`config.mk`:
```
export PLATFORM = ihp-sg13g2
export DESIGN_NAME = fetch_queue
export DESIGN_NICKNAME = d
export VERILOG_FILES = /design/src/rtl/fetch_queue.sv
export SDC_FILE = /design/constraint.sdc
export NUM_CORES = 1
export LEC_CHECK = 0
export ABC_AREA = 1
export BUFFER_PORTS_ARGS = -buffer_cell sg13g2_buf_1
export CAP_MARGIN = 20
export CORE_ASPECT_RATIO = 1.5
export CORE_MARGIN = 20
export CORE_UTILIZATION = 61
export CTS_CLUSTER_SIZE = 4
export DETAILED_ROUTE_END_ITERATION = 6
export PLACE_DENSITY = 0.92
export SYNTH_ARGS = -nofsm -noshare
export SYNTH_HDL_FRONTEND = slang
export SYNTH_SLANG_ARGS = --single-unit
```
`constraint.sdc`:
```
create_clock -name clk -period 5.4 [get_ports clk]
set_input_delay 0.54 -clock clk [delete_from_list [all_inputs] [get_ports clk]]
set_output_delay 0.54 -clock clk [all_outputs]
set_load 0.02 [all_outputs]
```
`src/rtl/fetch_queue.sv`:
```
// Instruction prefetch queue: fetches RV-bit words, splits them into 16-bit
// halfwords, and presents the head halfword with its PC and fault flag.
module fetch_queue #(
    parameter int unsigned RV    = 32,
    parameter int unsigned VA    = RV,
    parameter int unsigned DEPTH = 4
) (
    input  logic                clk,
    input  logic                reset,
    input  logic                redirect,
    input  logic [VA-1:1]       redirect_pc,
    input  logic                consume,
    output logic [15:0]         ins,
    output logic [VA-1:1]       ins_pc,
    output logic                ins_fault,
    output logic                iready,
    output logic                mem_req,
    output logic [VA-1:RV/16]   mem_addr,
    input  logic                mem_done,
    input  logic [RV-1:0]       mem_data,
    input  logic                mem_fault
);

    localparam int unsigned HW = RV / 16;
    localparam int unsigned PW = $clog2(DEPTH);
    localparam int unsigned CW = $clog2(DEPTH + 1);
    localparam int unsigned WW = VA - HW;
    localparam int unsigned SW = (HW > 1) ? $clog2(HW) : 1;

    typedef enum logic [1:0] {
        IDLE    = 2'd0,
        BUSY    = 2'd1,
        DRAIN   = 2'd2,
        FAULTED = 2'd3
    } state_t;

    state_t          state_q;
    state_t          state_d;

    logic [15:0]     q_data  [DEPTH];
    logic            q_fault [DEPTH];
    logic [PW-1:0]   head_q;
    logic [PW-1:0]   tail_q;
    logic [CW-1:0]   count_q;
    logic [CW-1:0]   count_d;
    logic [VA-1:1]   head_pc_q;
    logic [WW-1:0]   wptr_q;
    logic [SW-1:0]   skip_q;

    logic            issue;
    logic            enq;
    logic            pop;
    logic            free_ok;
    logic [CW-1:0]   written;
    logic [SW-1:0]   skip_rd;

    // Head entry drives the decode-facing outputs directly from storage.
    assign ins       = q_data[head_q];
    assign ins_fault = q_fault[head_q];
    assign ins_pc    = head_pc_q;

    assign free_ok = (CW'(DEPTH) - count_q) >= CW'(HW);
    assign written = CW'(HW) - CW'(skip_q);
    assign pop     = iready & consume & ~redirect;
    assign skip_rd = (HW > 1) ? SW'(redirect_pc[SW:1]) : SW'(0);

    // Request state register.
    always_ff @(posedge clk or posedge reset) begin
        if (reset) begin
            state_q <= IDLE;
        end else begin
            state_q <= state_d;
        end
    end

    // Next-state logic; issue and enqueue strobes derived alongside.
    always_comb begin
        state_d = state_q;
        issue   = 1'b0;
        enq     = 1'b0;
        case (state_q)
            IDLE: begin
                if (!redirect && free_ok) begin
                    state_d = BUSY;
                    issue   = 1'b1;
                end
            end
            BUSY: begin
                if (mem_done) begin
                    if (redirect) begin
                        state_d = IDLE;
                    end else begin
                        enq     = 1'b1;
                        state_d = mem_fault ? FAULTED : IDLE;
                    end
                end else if (redirect) begin
                    state_d = DRAIN;
                end
            end
            DRAIN: begin
                if (mem_done) begin
                    state_d = IDLE;
                end
            end
            FAULTED: begin
                if (redirect) begin
                    state_d = IDLE;
                end
            end
            default: state_d = IDLE;
        endcase
    end

    // Occupancy after this cycle's redirect, enqueue and pop.
    always_comb begin
        count_d = count_q;
        if (redirect) begin
            count_d = '0;
        end else begin
            count_d = count_q + (enq ? written : CW'(0)) - CW'(pop);
        end
    end

    // Queue storage, pointers, fetch pointer and registered bus outputs.
    always_ff @(posedge clk or posedge reset) begin
        if (reset) begin
            for (int i = 0; i < DEPTH; i++) begin
                q_data[i]  <= '0;
                q_fault[i] <= 1'b0;
            end
            head_q    <= '0;
            tail_q    <= '0;
            count_q   <= '0;
            head_pc_q <= '0;
            wptr_q    <= '0;
            skip_q    <= '0;
            iready    <= 1'b0;
            mem_req   <= 1'b0;
            mem_addr  <= '0;
        end else begin
            if (redirect) begin
                tail_q    <= head_q;
                head_pc_q <= redirect_pc;
                wptr_q    <= redirect_pc[VA-1:HW];
                skip_q    <= skip_rd;
            end else begin
                if (enq) begin
                    for (int i = 0; i < HW; i++) begin
                        if (i >= int'(skip_q)) begin
                            q_data[tail_q + PW'(i) - PW'(skip_q)]  <= mem_data[16*i +: 16];
                            q_fault[tail_q + PW'(i) - PW'(skip_q)] <= mem_fault;
                        end
                    end
                    tail_q <= tail_q + PW'(written);
                    wptr_q <= wptr_q + WW'(1);
                    skip_q <= '0;
                end
                if (pop) begin
                    head_q    <= head_q + PW'(1);
                    head_pc_q <= head_pc_q + (VA-1)'(1);
                end
            end
            count_q <= count_d;
            iready  <= (count_d != '0);
            if (issue) begin
                mem_addr <= wptr_q;
            end
            mem_req <= (state_d == BUSY) || (state_d == DRAIN);
        end
    end

endmodule
```
* Yosys cells after proc, flatten, opt, wreduce, memory -nomap -nowiden *
Index checks and enable logic that the tools add are counted.

word-level totals
  register bits = 171
  output and inout port bits = 80
  input port bits = 69
  word-level logic and storage cells = 105

cells by class
  bitwise operators = 6
  reduce and logical (&&, ||, !) cells = 11
  $add $sub $neg = 11
  magnitude comparators = 7
  multiplexer cells = 47
  eq/ne operators = 5

operator list
  operator                                                               count
  64-bit 2-to-1 mux                                                      3
  64-bit bitwise mux                                                     2
  16-bit demux with 2-bit select                                         2
  16-bit 2-to-1 mux                                                      4
  31-bit 2-to-1 mux                                                      2
  30-bit 2-to-1 mux                                                      2
  16-bit binary-select mux with 2-bit select                             1
  31-bit by 1-bit adder with 31-bit output, second input constant        1
  30-bit by 1-bit adder with 30-bit output, second input constant        1
  2-bit 2-to-1 mux                                                       9
  4-bit 2-to-1 mux                                                       3
  1-bit 2-to-1 mux                                                       11
  3-bit greater-or-equal comparator, second input constant               3
  2-bit NOT with 3-bit output                                            3
  4-bit bitwise mux                                                      2
  2-bit one-hot mux with 4 select lines                                  1
  2-bit equality test, second input constant                             3
  3-bit by 1-bit < comparator with 1-bit output, second input constant   2
  3-bit 2-to-1 mux                                                       2
  2-bit by 1-bit adder with 2-bit output, second input constant          2
  1-bit demux with 2-bit select                                          2
  2-bit by 1-bit equality test with 1-bit output, second input constant  2
  2-bit AND reduction                                                    2
  2-bit nonzero test                                                     2
  other kinds (16)                                                       20

* Depth between registers and ports, before layout *
Gate-level depths: netlist (run 1).

  depth in word-level cells = 11
  mapped depth = 16
  gate-level depth less buffers = 16

* Worst setup path before layout (run 1) *
OpenSTA, ideal clock, no wires.

  path kind = register -> register
  from = reg head_pc_q, in the netlist ins_pc[1]
  to = reg head_pc_q, in the netlist ins_pc[31]
  path buffers = 0
  clock period less this slack = 2.484 ns
  cell stages (with the launch flop) = 17
  required time = 5.281 ns
  setup slack = 2.916 ns
  data arrival time = 2.366 ns
  path through = dfrbpq_1 -> nand2_2 -> nor3_2 -> nand4_1 -> nor3_2 -> nand4_1 -> nor3_2 -> nand4_1 -> nor3_2 -> nand3_1 -> nor3_2 -> nand3_1 -> nor3_2 -> nand2_2 -> nand2_1 -> nand3_1 -> nand2_1

on the way
  word-level cells in the longest chain between the ends = 3

ends and longest elaborated chain
  element                                   line  text
  from (decl)                               46    logic [VA-1:1] head_pc_q;
  from (signal assigned)                    143   head_pc_q <= redirect_pc;
  from (signal assigned)                    160   head_pc_q <= head_pc_q + (VA-1)'(1);
  31-bit by 1-bit adder with 31-bit output  160
  31-bit 2-to-1 mux                         158   if (pop) begin
  31-bit 2-to-1 mux                         141   if (redirect) begin

No other way between the ends. The select of a mux whose other input is x is not followed.
A chain may end at the register's enable or synchronous reset.

* Worst setup path after layout (run 1) *
  from = reg wptr_q[1]
  to = reg wptr_q[29]

on the way
  word-level cells in the longest chain between the ends = 3

ends and longest elaborated chain
  element                                   line  text
  from (decl)                               47    logic [WW-1:0] wptr_q;
  from (signal assigned)                    144   wptr_q <= redirect_pc[VA-1:HW];
  from (signal assigned)                    155   wptr_q <= wptr_q + WW'(1);
  30-bit by 1-bit adder with 30-bit output  155
  30-bit 2-to-1 mux                         147   if (enq) begin
  30-bit 2-to-1 mux                         141

No other way between the ends. The select of a mux whose other input is x is not followed.

==> impl_metrics.json, run 1 <==
{
  "tritoncts": "built",
  "grt_pass1_wl_um": 59330,
  "r2r-end": "wptr_q[29]",
  "crit_family": "simple AND/OR/NAND/NOR gates",
  "area_growth_pct": 18.72,
  "final_util_pct": 74.16,
  "rows": 51,
  "period_share_pct": 57.50,
  "gp_congestion": 0.5599,
  "nWellTaps": 0,
  "syn_avg_cell_area_sq_um": 15.68,
  "clock_path_buffers": 3,
  "drc_errors": 0,
  "dp_cells": 1194,
  "dpl_cell_area_sq_um": 17100,
  "slew_viol_final": 0,
  "synth_commonest_cells": "nand2_1, dfrbpq_1, o21ai_1",
  "antenna_found_initial": 0,
  "avgViaCountPerCell": 7.152,
  "wl_um": 38480,
  "die_y_um": 236.6,
  "clk_pin_slew_ps": 30,
  "synthesis.area_sq_um": 15720,
  "n_fill_cell": 1007,
  "final.setup.tns_ps": 0,
  "final_hold_viol_count": 0,
  "critical_path_class": "flip-flop to flip-flop",
  "final_layout_size_suffix_gt1_share_pct": 5.582,
  "finalNetCount": 1314,
  "ys_top_cells_by_area": "dfrbpq_1, o21ai_1, a22oi_1",
  "syn_nets": 1072,
  "cp_num_buf_inv": 0,
  "r2r-start": "wptr_q[1]",
  "cts_setup_buffers": 0,
  "fin_ws_ps": 2295,
  "synth_compound_area_share_pct": 21.76,
  "via_count": 8968,
  "relSlewSlack_pct": 85.30,
  "grt_setup_unrepaired": "no",
  "cp_cell_sequence": "nand2_2, nor3_2, nand4_1, nor3_2, nand4_1, nor3_2, nand4_1, nor3_2, nand3_1, nor3_2, nand3_1, nor3_2, nand2_2, nand2_1, nand3_1, nand2_1",
  "slowest_stage": "nand4_1",
  "cp.depth": 16,
  "final_cells": 1254,
  "synthSimpleGateAreaFrac_pct": 16.46,
  "worstSetupEndpointType": "flip-flop",
  "status": "finished, violations left",
  "startpoint": "wptr_q[1]",
  "start_util_pct": 62.47,
  "synth_flop_cell": "dfrbpq_1",
  "routedWlPerCell_um": 30.69,
  "cpMostUsedCell": "nor3_2",
  "arrival_ps": 3350,
  "critPathMaxFanout": 4,
  "grt_overflow": 0,
  "yosysUniqueCellTypes": 26,
  "place_ws_ps": 2484,
  "synth_seq_area_share_pct": 53.29,
  "p_leak_nw": 548.5,
  "grt_usage_pct": 12.78,
  "cts-resized-gates": 0,
  "worst_clock_skew_ps": 6.289,
  "min_period_ps": 3105,
  "clock_latency_ps": 370,
  "whs_ps": 283.6,
  "hold_buffers": 0,
  "dp_hpwl_um": 28110,
  "cts_made_buffers": 49,
  "slowest_delay_ps": 350,
  "clock-root-buffer": "buf_8",
  "worst_slew_pin_slew_ps": 368.5,
  "synth.most_common_cell": "nand2_1",
  "htree_num_levels": 5,
  "rr_worst_depth": 16,
  "dieArea_sq_um": 40490,
  "violations": "max-fanout violations",
  "final_area_sq_um": 18670,
  "required_ps": 5650,
  "core_sq_um": 25170,
  "synth.top_cell.area_share_pct": 53.29,
  "io_buffers": 148,
  "synth_area_leader_cell": "dfrbpq_1",
  "n_antenna_cell": 0,
  "cp-endpoint": "wptr_q[29]",
  "finalPower_mw": 4.943,
  "irDropWorstVdd_mv": 8.851,
  "drt_iter0_markers": 877,
  "synth-seq-cells": 171,
  "synth_mux_area_share_pct": 0.4733,
  "die_w_um": 171.1,
  "min_path_type": "flip-flop to flip-flop",
  "critical_path.startpoint_type": "flip-flop",
  "rrSetupSlack_ps": 2300,
  "cts_sinks": 171,
  "drv_fanout": 1,
  "synth_comb_area_leader": "compound AO/OA/AOI/OAI gates",
  "grt_pass1_vias": 8419,
  "power.density_nw_per_um2": 264.8,
  "ys_warn_count": 1,
  "dr.pass1.iters": 5,
  "synthXorXnorAreaFrac_pct": 2.309,
  "grt_start_max_net_pins": 17,
  "syn-instance-count": 1003,
  "setup_viol": 0,
  "io_pins": 149,
  "max_freq_mhz": 322.1,
  "max_cap_viol_count": 0,
  "final_antenna_net_count": 0
}
sequential cells by signal, indices dropped and copies added, names as in the netlist:
signal,flops
state_q,2
ins_pc,31
mem_addr,30
iready,1
count_q,3
wptr_q,30
q_fault,4
q_data,64
head_q,2
skip_q,1
mem_req,1
tail_q,2
worst min-delay path by stage:
stage	from	endpoint	slack, ps	depth (start not counted)
2_1_floorplan	q_data[16]	q_data[16]	270	2
5_1_grt	mem_addr[6]	mem_addr[6]	300	2
3_3_place_gp	mem_addr[6]	mem_addr[6]	280	2
6_report	mem_addr[31]	mem_addr[31]	280	2
4_1_cts	mem_addr[4]	mem_addr[4]	290	2
3_5_place_dp	mem_addr[31]	mem_addr[31]	280	2
cell type report:
class	count	area, sq um	share of cell area (%)
inverters	72	395.5	2.119
clock inverters	11	59.88	0.3208
clock buffers	49	1504	8.058
multi-input cells	692	6450	34.55
repair buffers	259	1880	10.07
flip-flops and latches	171	8377	44.88
worst register-to-register path, stage delays in order (launching register included):
cell	delay, ps
dfrbpq_1	230
nand2_2	90
nor3_2	140
nand4_1	210
nor3_2	200
nand4_1	350
nor3_2	190
nand4_1	350
nor3_2	200
nand3_1	230
nor3_2	200
nand3_1	230
nor3_2	160
nand2_2	80
nand2_1	50
nand3_1	70
nand2_1	40
cell families (layout without fill, tap and decap cells):
kind of cell           Yosys count  after routing
AO/OA/AOI/OAI                  349            349
multiplexers                     4              4
XOR/XNOR                        25             25
flip-flops                     171            171
AND/OR/NAND/NOR                314            314
buffers and inverters          140            391
power by group:
| group | switching (mW) | internal, mW | total [mW] |
|---|---|---|---|
| Combinational | 0.813 | 0.378 | 1.19 |
| Clock | 0.432 | 0.885 | 1.32 |
| Sequential | 0.181 | 2.25 | 2.43 |
cell usage in the layout, fill, tap and decap left out, types with 7 or more instances in the layout:
cell type,Yosys,layout
buf_1,67,259
nand2_1,190,190
dfrbpq_1,171,171
o21ai_1,162,162
a22oi_1,135,135
inv_1,70,81
a21oi_1,48,48
buf_8,0,33
nand3_1,32,32
nor2_1,30,30
xnor2_1,23,23
nor2b_1,18,18
buf_16,0,16
nor3_2,12,12
nand3b_1,7,7
layer usage:
layer	vias up	global-route usage [%]	wire, um
Metal5	-	0	30
Metal2	4203	34.89	19190
Metal4	7	0.9592	3779
Metal1	4127	-	-
Metal3	631	17.41	15480
Note: power is estimated with default switching activity, not from simulation.
==> run 2, diff against run 1 <==
--- a/config.mk
+++ b/config.mk
@@ -10,10 +10,10 @@
 export CAP_MARGIN = 20
 export CORE_ASPECT_RATIO = 1.5
 export CORE_MARGIN = 20
-export CORE_UTILIZATION = 61
+export CORE_UTILIZATION = 51
 export CTS_CLUSTER_SIZE = 4
 export DETAILED_ROUTE_END_ITERATION = 6
-export PLACE_DENSITY = 0.92
+export PLACE_DENSITY = 0.83
 export SYNTH_ARGS = -nofsm -noshare
 export SYNTH_HDL_FRONTEND = slang
 export SYNTH_SLANG_ARGS = --single-unit
==> constraint.sdc (replaced) <==
create_clock -name clk -period 2.8 [get_ports clk]
set_input_delay 0.28 -clock clk [delete_from_list [all_inputs] [get_ports clk]]
set_output_delay 0.28 -clock clk [all_outputs]
set_load 0.02 [all_outputs]
==> impl_metrics.json, run 2 (synthesis results as in run 1) <==
{
  "status": "finished, violations left",
  "violations": "max-fanout violations",
  "drt_iter0_markers": 640,
  "avgViaCountPerCell": 6.791,
  "cp_cell_sequence": "nand2_2, nor3_2, nand4_1, buf_2, nor3_2, nand4_1, nor3_2, nand4_1, buf_2, nor3_2, nand3_1, nor3_2, nand3_1, nor3_2, inv_1, nand2_1, nand3_1, nand2_1",
  "cpMostUsedCell": "nor3_2",
  "cts_made_buffers": 49,
  "finalNetCount": 1348,
  "largest_reg_flops": 64,
  "worstSetupEndpointType": "flip-flop",
  "routedWlPerCell_um": 28.95,
  "largest_register": "q_data",
  "n_fill_cell": 1467,
  "metal3WireLength_um": 15350,
  "mostFrequentLayoutCells": "buf_1, nand2_1, dfrbpq_1",
  "grt_overflow": 0,
  "max_freq_mhz": 367.9,
  "setup_viol": 0,
  "period_share_pct": 97.08,
  "clock_latency_ps": 370,
  "min_period_ps": 2718,
  "final_hold_viol_count": 0,
  "wl_metal4_um": 2866,
  "min_path_type": "input port to flip-flop",
  "p_switching_mw": 2.695,
  "area_growth_pct": 20.42,
  "wl_metal2_um": 19010,
  "gp_congestion": 0.5662,
  "seqPwrFrac_pct": 49.3,
  "htree_num_levels": 5,
  "final.setup.tns_ps": 0,
  "clk_pin_slew_ps": 30,
  "via_count": 8747,
  "critPathMaxFanout": 4,
  "rows": 56,
  "critical_path_class": "flip-flop to flip-flop",
  "slowest_delay_ps": 220,
  "whs_ps": 120.9,
  "antenna_found_initial": 0,
  "grt_usage_pct": 10.52,
  "dieArea_sq_um": 46770,
  "grt_pass1_wl_um": 56900,
  "slowest_stage": "dfrbpq_2",
  "wl_um": 37290,
  "tritoncts": "built",
  "swShare_pct": 28.39,
  "final_layout_size_suffix_gt1_share_pct": 6.134,
  "core_sq_um": 30280,
  "required_ps": 3050,
  "start_util_pct": 51.93,
  "comb_power_share_pct": 24.0,
  "final_common_cell": "buf_1",
  "drv_fanout": 1,
  "arrival_ps": 2960,
  "slew_viol_final": 0,
  "drc_errors": 0,
  "clockPowerShare_pct": 26.7,
  "cts_sinks": 171,
  "final_antenna_net_count": 0,
  "nWellTaps": 0,
  "irDropWorstVdd_mv": 19.85,
  "crit_family": "simple AND/OR/NAND/NOR gates",
  "p_leak_nw": 841.2,
  "critical_path.startpoint_type": "flip-flop",
  "io_buffers": 148,
  "die_y_um": 255.1,
  "die_w_um": 183.4,
  "clock_path_buffers": 3,
  "grt_start_max_net_pins": 17,
  "cp_num_buf_inv": 3,
  "io_pins": 149,
  "clock-root-buffer": "buf_8",
  "hold_buffers": 0,
  "relSlewSlack_pct": 78.31,
  "n_antenna_cell": 0,
  "dp_hpwl_um": 28090,
  "p_int_mw": 6.796,
  "worst_clock_skew_ps": 7.134,
  "max_cap_viol_count": 0,
  "grt_pass1_vias": 8217,
  "power.density_nw_per_um2": 501.3,
  "worst_slew_pin_slew_ps": 543.9,
  "dr.pass1.iters": 5
}
[run 2: changes by cell type in the layout (fill, tap and decap cells not counted), sizes merged]
cell  change
buf      +34
[run 2: power groups by stage]
stage                     logic (mW)  registers [mW]  clock network (mW)
after global placement          2.20            4.68                   0
final                           2.28            4.68                2.54
after floorplan                 1.35            4.76                   0
after detailed placement        2.25            4.69                   0
after global routing            2.53            4.73                2.66
after CTS                       2.27            4.67                2.55
[run 2: path summary, 6_finish.rpt]
| kind | slack (ps) | depth (start not counted) | start | end |
|---|---|---|---|---|
| hold / removal | 120 | 3 | redirect_pc[1] | skip_q |
| max in group asynchronous | 1770 | 5 | reset | mem_addr[26] |
| setup reg to reg | 80 | 18 | wptr_q[1] | wptr_q[28] |
| hold reg to reg | 280 | 2 | mem_addr[30] | mem_addr[30] |
| min in group asynchronous | 170 | 2 | reset | mem_addr[5] |
| setup / recovery | 80 | 18 | wptr_q[1] | wptr_q[28] |
[run 2: repair_timing]
item                       4_1_cts  5_1_grt
resized for setup                0        2
setup endpoints to repair        0       10
hold endpoints to repair         0        0
setup buffers                    0       20
[run 2: layout make-up]
type | instances | area, sq um | area share, %
inverters | 72 | 397.4 | 2.099
repair buffers | 293 | 2143 | 11.32
clock buffers | 49 | 1504 | 7.944
multi-input cells | 692 | 6450 | 34.06
clock inverters | 11 | 59.88 | 0.3162
flip-flops and latches | 171 | 8381 | 44.26
[run 2: worst register-to-register path, stage delays in order, from the launching register on]
cell and delay [ps]:
dfrbpq_2 220, nand2_2 100, nor3_2 150, nand4_1 130
buf_2 120, nor3_2 120, nand4_1 200, nor3_2 140
nand4_1 130, buf_2 110, nor3_2 150, nand3_1 210
nor3_2 160, nand3_1 230, nor3_2 180, inv_1 90
nand2_1 40, nand3_1 70, nand2_1 40
[run 2: layer usage]
layer | share of wire (%) | GRT usage, %
Metal2 | 51 | 28.10
Metal3 | 41 | 14.94
Metal4 | 7.7 | 0.6415
Metal5 | 0.14 | 0
[run 2: through the flow]
| step | util (%) | area, sq um | cells | setup slack [ps] | total power, mW |
|---|---|---|---|---|---|
| after global routing | 62.54 | 18940 | 1288 | -118.2 | 9.915 |
| final | 62.54 | 18940 | 1288 | 81.81 | 9.491 |
| after floorplan | - | 15730 | 1003 | 315.6 | 6.106 |
| after detailed placement | 56.84 | 17210 | 1208 | 107.1 | 6.940 |
| after global placement | 56.84 | 17210 | 1208 | 209.4 | 6.878 |
| after CTS | 62.00 | 18770 | 1268 | 46.47 | 9.493 |
==> run 3, diff against run 2 <==
--- a/config.mk
+++ b/config.mk
@@ -13,6 +13,7 @@
 export CORE_UTILIZATION = 51
 export CTS_CLUSTER_SIZE = 4
 export DETAILED_ROUTE_END_ITERATION = 6
+export MAX_ROUTING_LAYER = Metal4
 export PLACE_DENSITY = 0.83
 export SYNTH_ARGS = -nofsm -noshare
 export SYNTH_HDL_FRONTEND = slang
==> constraint.sdc (replaced) <==
create_clock -name clk -period 2.4 [get_ports clk]
set_input_delay 0.24 -clock clk [delete_from_list [all_inputs] [get_ports clk]]
set_output_delay 0.24 -clock clk [all_outputs]
set_load 0.02 [all_outputs]
==> impl_metrics.json, run 3 (synthesis results as in run 1) <==
{
  "status": "finished, violations left",
  "violations": "max-fanout violations, negative setup slack",
  "final_hold_viol_count": 0,
  "cts_sinks": 171,
  "grt_setup_unrepaired": "yes",
  "p_leak_nw": 828.3,
  "grt_pass1_wl_um": 57150,
  "r2r-end": "wptr_q[29]",
  "clock_latency_ps": 370,
  "r2r-start": "wptr_q[0]",
  "grt_pass1_vias": 8295,
  "slowest_stage": "dfrbpq_2",
  "worstHoldStart": "redirect_pc[4]",
  "hold_buffers": 0,
  "drc_errors": 0,
  "max_cap_viol_count": 0,
  "min_to": "ins_pc[4]",
  "largest_register": "q_data",
  "grt_start_max_net_pins": 17,
  "die_y_um": 255.1,
  "die_w_um": 183.4,
  "rrSetupSlack_ps": -30,
  "critical_path.startpoint_type": "flip-flop",
  "setup_viol": 2,
  "place_ws_ps": -69.92,
  "drt_iter0_markers": 651,
  "worst_clock_skew_ps": 9.982,
  "cp_cell_sequence": "nand2_2, nor3_2, nand4_1, nor3_2, nand4_1, nor3_2, nand4_1, nor3_2, nand3_1, nor3_2, nand3_1, nor3_2, nand2_2, nand2_2, nand3_1, nand2_1",
  "dieArea_sq_um": 46770,
  "whs_ps": 84.22,
  "mostFrequentLayoutCells": "buf_1, nand2_1, dfrbpq_1",
  "htree_num_levels": 5,
  "clock-root-buffer": "buf_8",
  "cts_made_buffers": 49,
  "routedWlPerCell_um": 28.74,
  "required_ps": 2650,
  "io_pins": 149,
  "power.density_nw_per_um2": 582.3,
  "dr.pass1.iters": 5,
  "rr_worst_depth": 16,
  "n_fill_cell": 1459,
  "nWellTaps": 0,
  "core_sq_um": 30280,
  "final_layout_size_suffix_gt1_share_pct": 7.066,
  "n_antenna_cell": 0,
  "relSlewSlack_pct": 78.41,
  "grt_overflow": 0,
  "seqCellArea_sq_um": 8384,
  "antenna_found_initial": 0,
  "min_path_type": "input port to flip-flop",
  "finalPower_mw": 11.11,
  "critPathMaxFanout": 4,
  "clock_path_buffers": 3,
  "cpMostUsedCell": "nor3_2",
  "worstSetupEndpointType": "flip-flop",
  "io_buffers": 148,
  "holdPathStages": 3,
  "dp_hpwl_um": 28280,
  "period_share_pct": 101.2,
  "multi_input_area_sq_um": 6467,
  "clk_pin_slew_ps": 30,
  "irDropWorstVdd_mv": 5.776,
  "final_common_cell": "buf_1",
  "rows": 56,
  "critical_path_class": "flip-flop to flip-flop",
  "slew_viol_final": 0,
  "grt_usage_pct": 14.58,
  "fin_ws_ps": -28.75,
  "slowest_delay_ps": 200,
  "max_freq_mhz": 411.7,
  "final_antenna_net_count": 0,
  "area_growth_pct": 21.31,
  "avgViaCountPerCell": 6.803,
  "startpoint": "wptr_q[0]",
  "tritoncts": "built",
  "start_util_pct": 51.93,
  "arrival_ps": 2680,
  "drv_fanout": 1,
  "largest_reg_flops": 64,
  "worst_slew_pin_slew_ps": 541.3,
  "finalNetCount": 1362,
  "wl_um": 37420,
  "via_count": 8857,
  "gp_congestion": 0.7120,
  "min_period_ps": 2429
}
-- run 3: changes by cell type in the layout (fill, tap and decap cells not counted), sizes merged --
cell and change:
buf +14
-- run 3: stage by stage --
stage	setup TNS (ps)	cell area, sq um	std cells	utilization [%]
2_1_floorplan	-231.7	15730	1003	-
5_1_grt	-1071	19070	1302	63.00
4_1_cts	0	18920	1285	62.49
6_report	-45.56	19070	1302	63.00
3_3_place_gp	0	17310	1221	57.18
3_5_place_dp	-173.7	17310	1221	57.18
-- run 3: final cells by class --
class	instances	area share (%)
clock buffers	49	7.885
inverters	72	2.112
clock inverters	11	0.3139
repair buffers	307	11.83
flip-flops and latches	171	43.96
multi-input cells	692	33.90
-- run 3: power breakdown --
part	internal (mW)	total (mW)	switching [mW]
Clock	1.99	2.96	0.974
Combinational	0.877	2.69	1.81
Sequential	5.07	5.46	0.384
Total	7.94	11.1	3.17
-- run 3: timing repair --
item | CTS | global route
setup buffers | 4 | 18
resized for setup | 0 | 11
pin swaps | 4 | 26
endpoints found under the setup margin | 7 | 12
-- run 3: worst max-delay path by stage --
stage	slack, ps	endpoint	depth (start not counted)
final	-30	wptr_q[29]	16
after global routing	-220	wptr_q[29]	16
after CTS	6	wptr_q[28]	16
after detailed placement	-70	ins_pc[31]	16
after global placement	30	ins_pc[31]	16
after floorplan	-80	ins_pc[31]	16
-- run 3: worst max-delay path, delay by kind of cell, from the launching register on --
kind	cells	cell delay [ps]
DFF	1	200
and+or+nand+nor	16	2110
-- run 3: layer usage --
metal | vias to the layer above | track usage [%] | wire length [um]
Metal5 | - | - | 0
Metal4 | 0 | 0.4787 | 2785
Metal2 | 4177 | 28.20 | 19230
Metal3 | 447 | 14.96 | 15400
Metal1 | 4233 | - | -
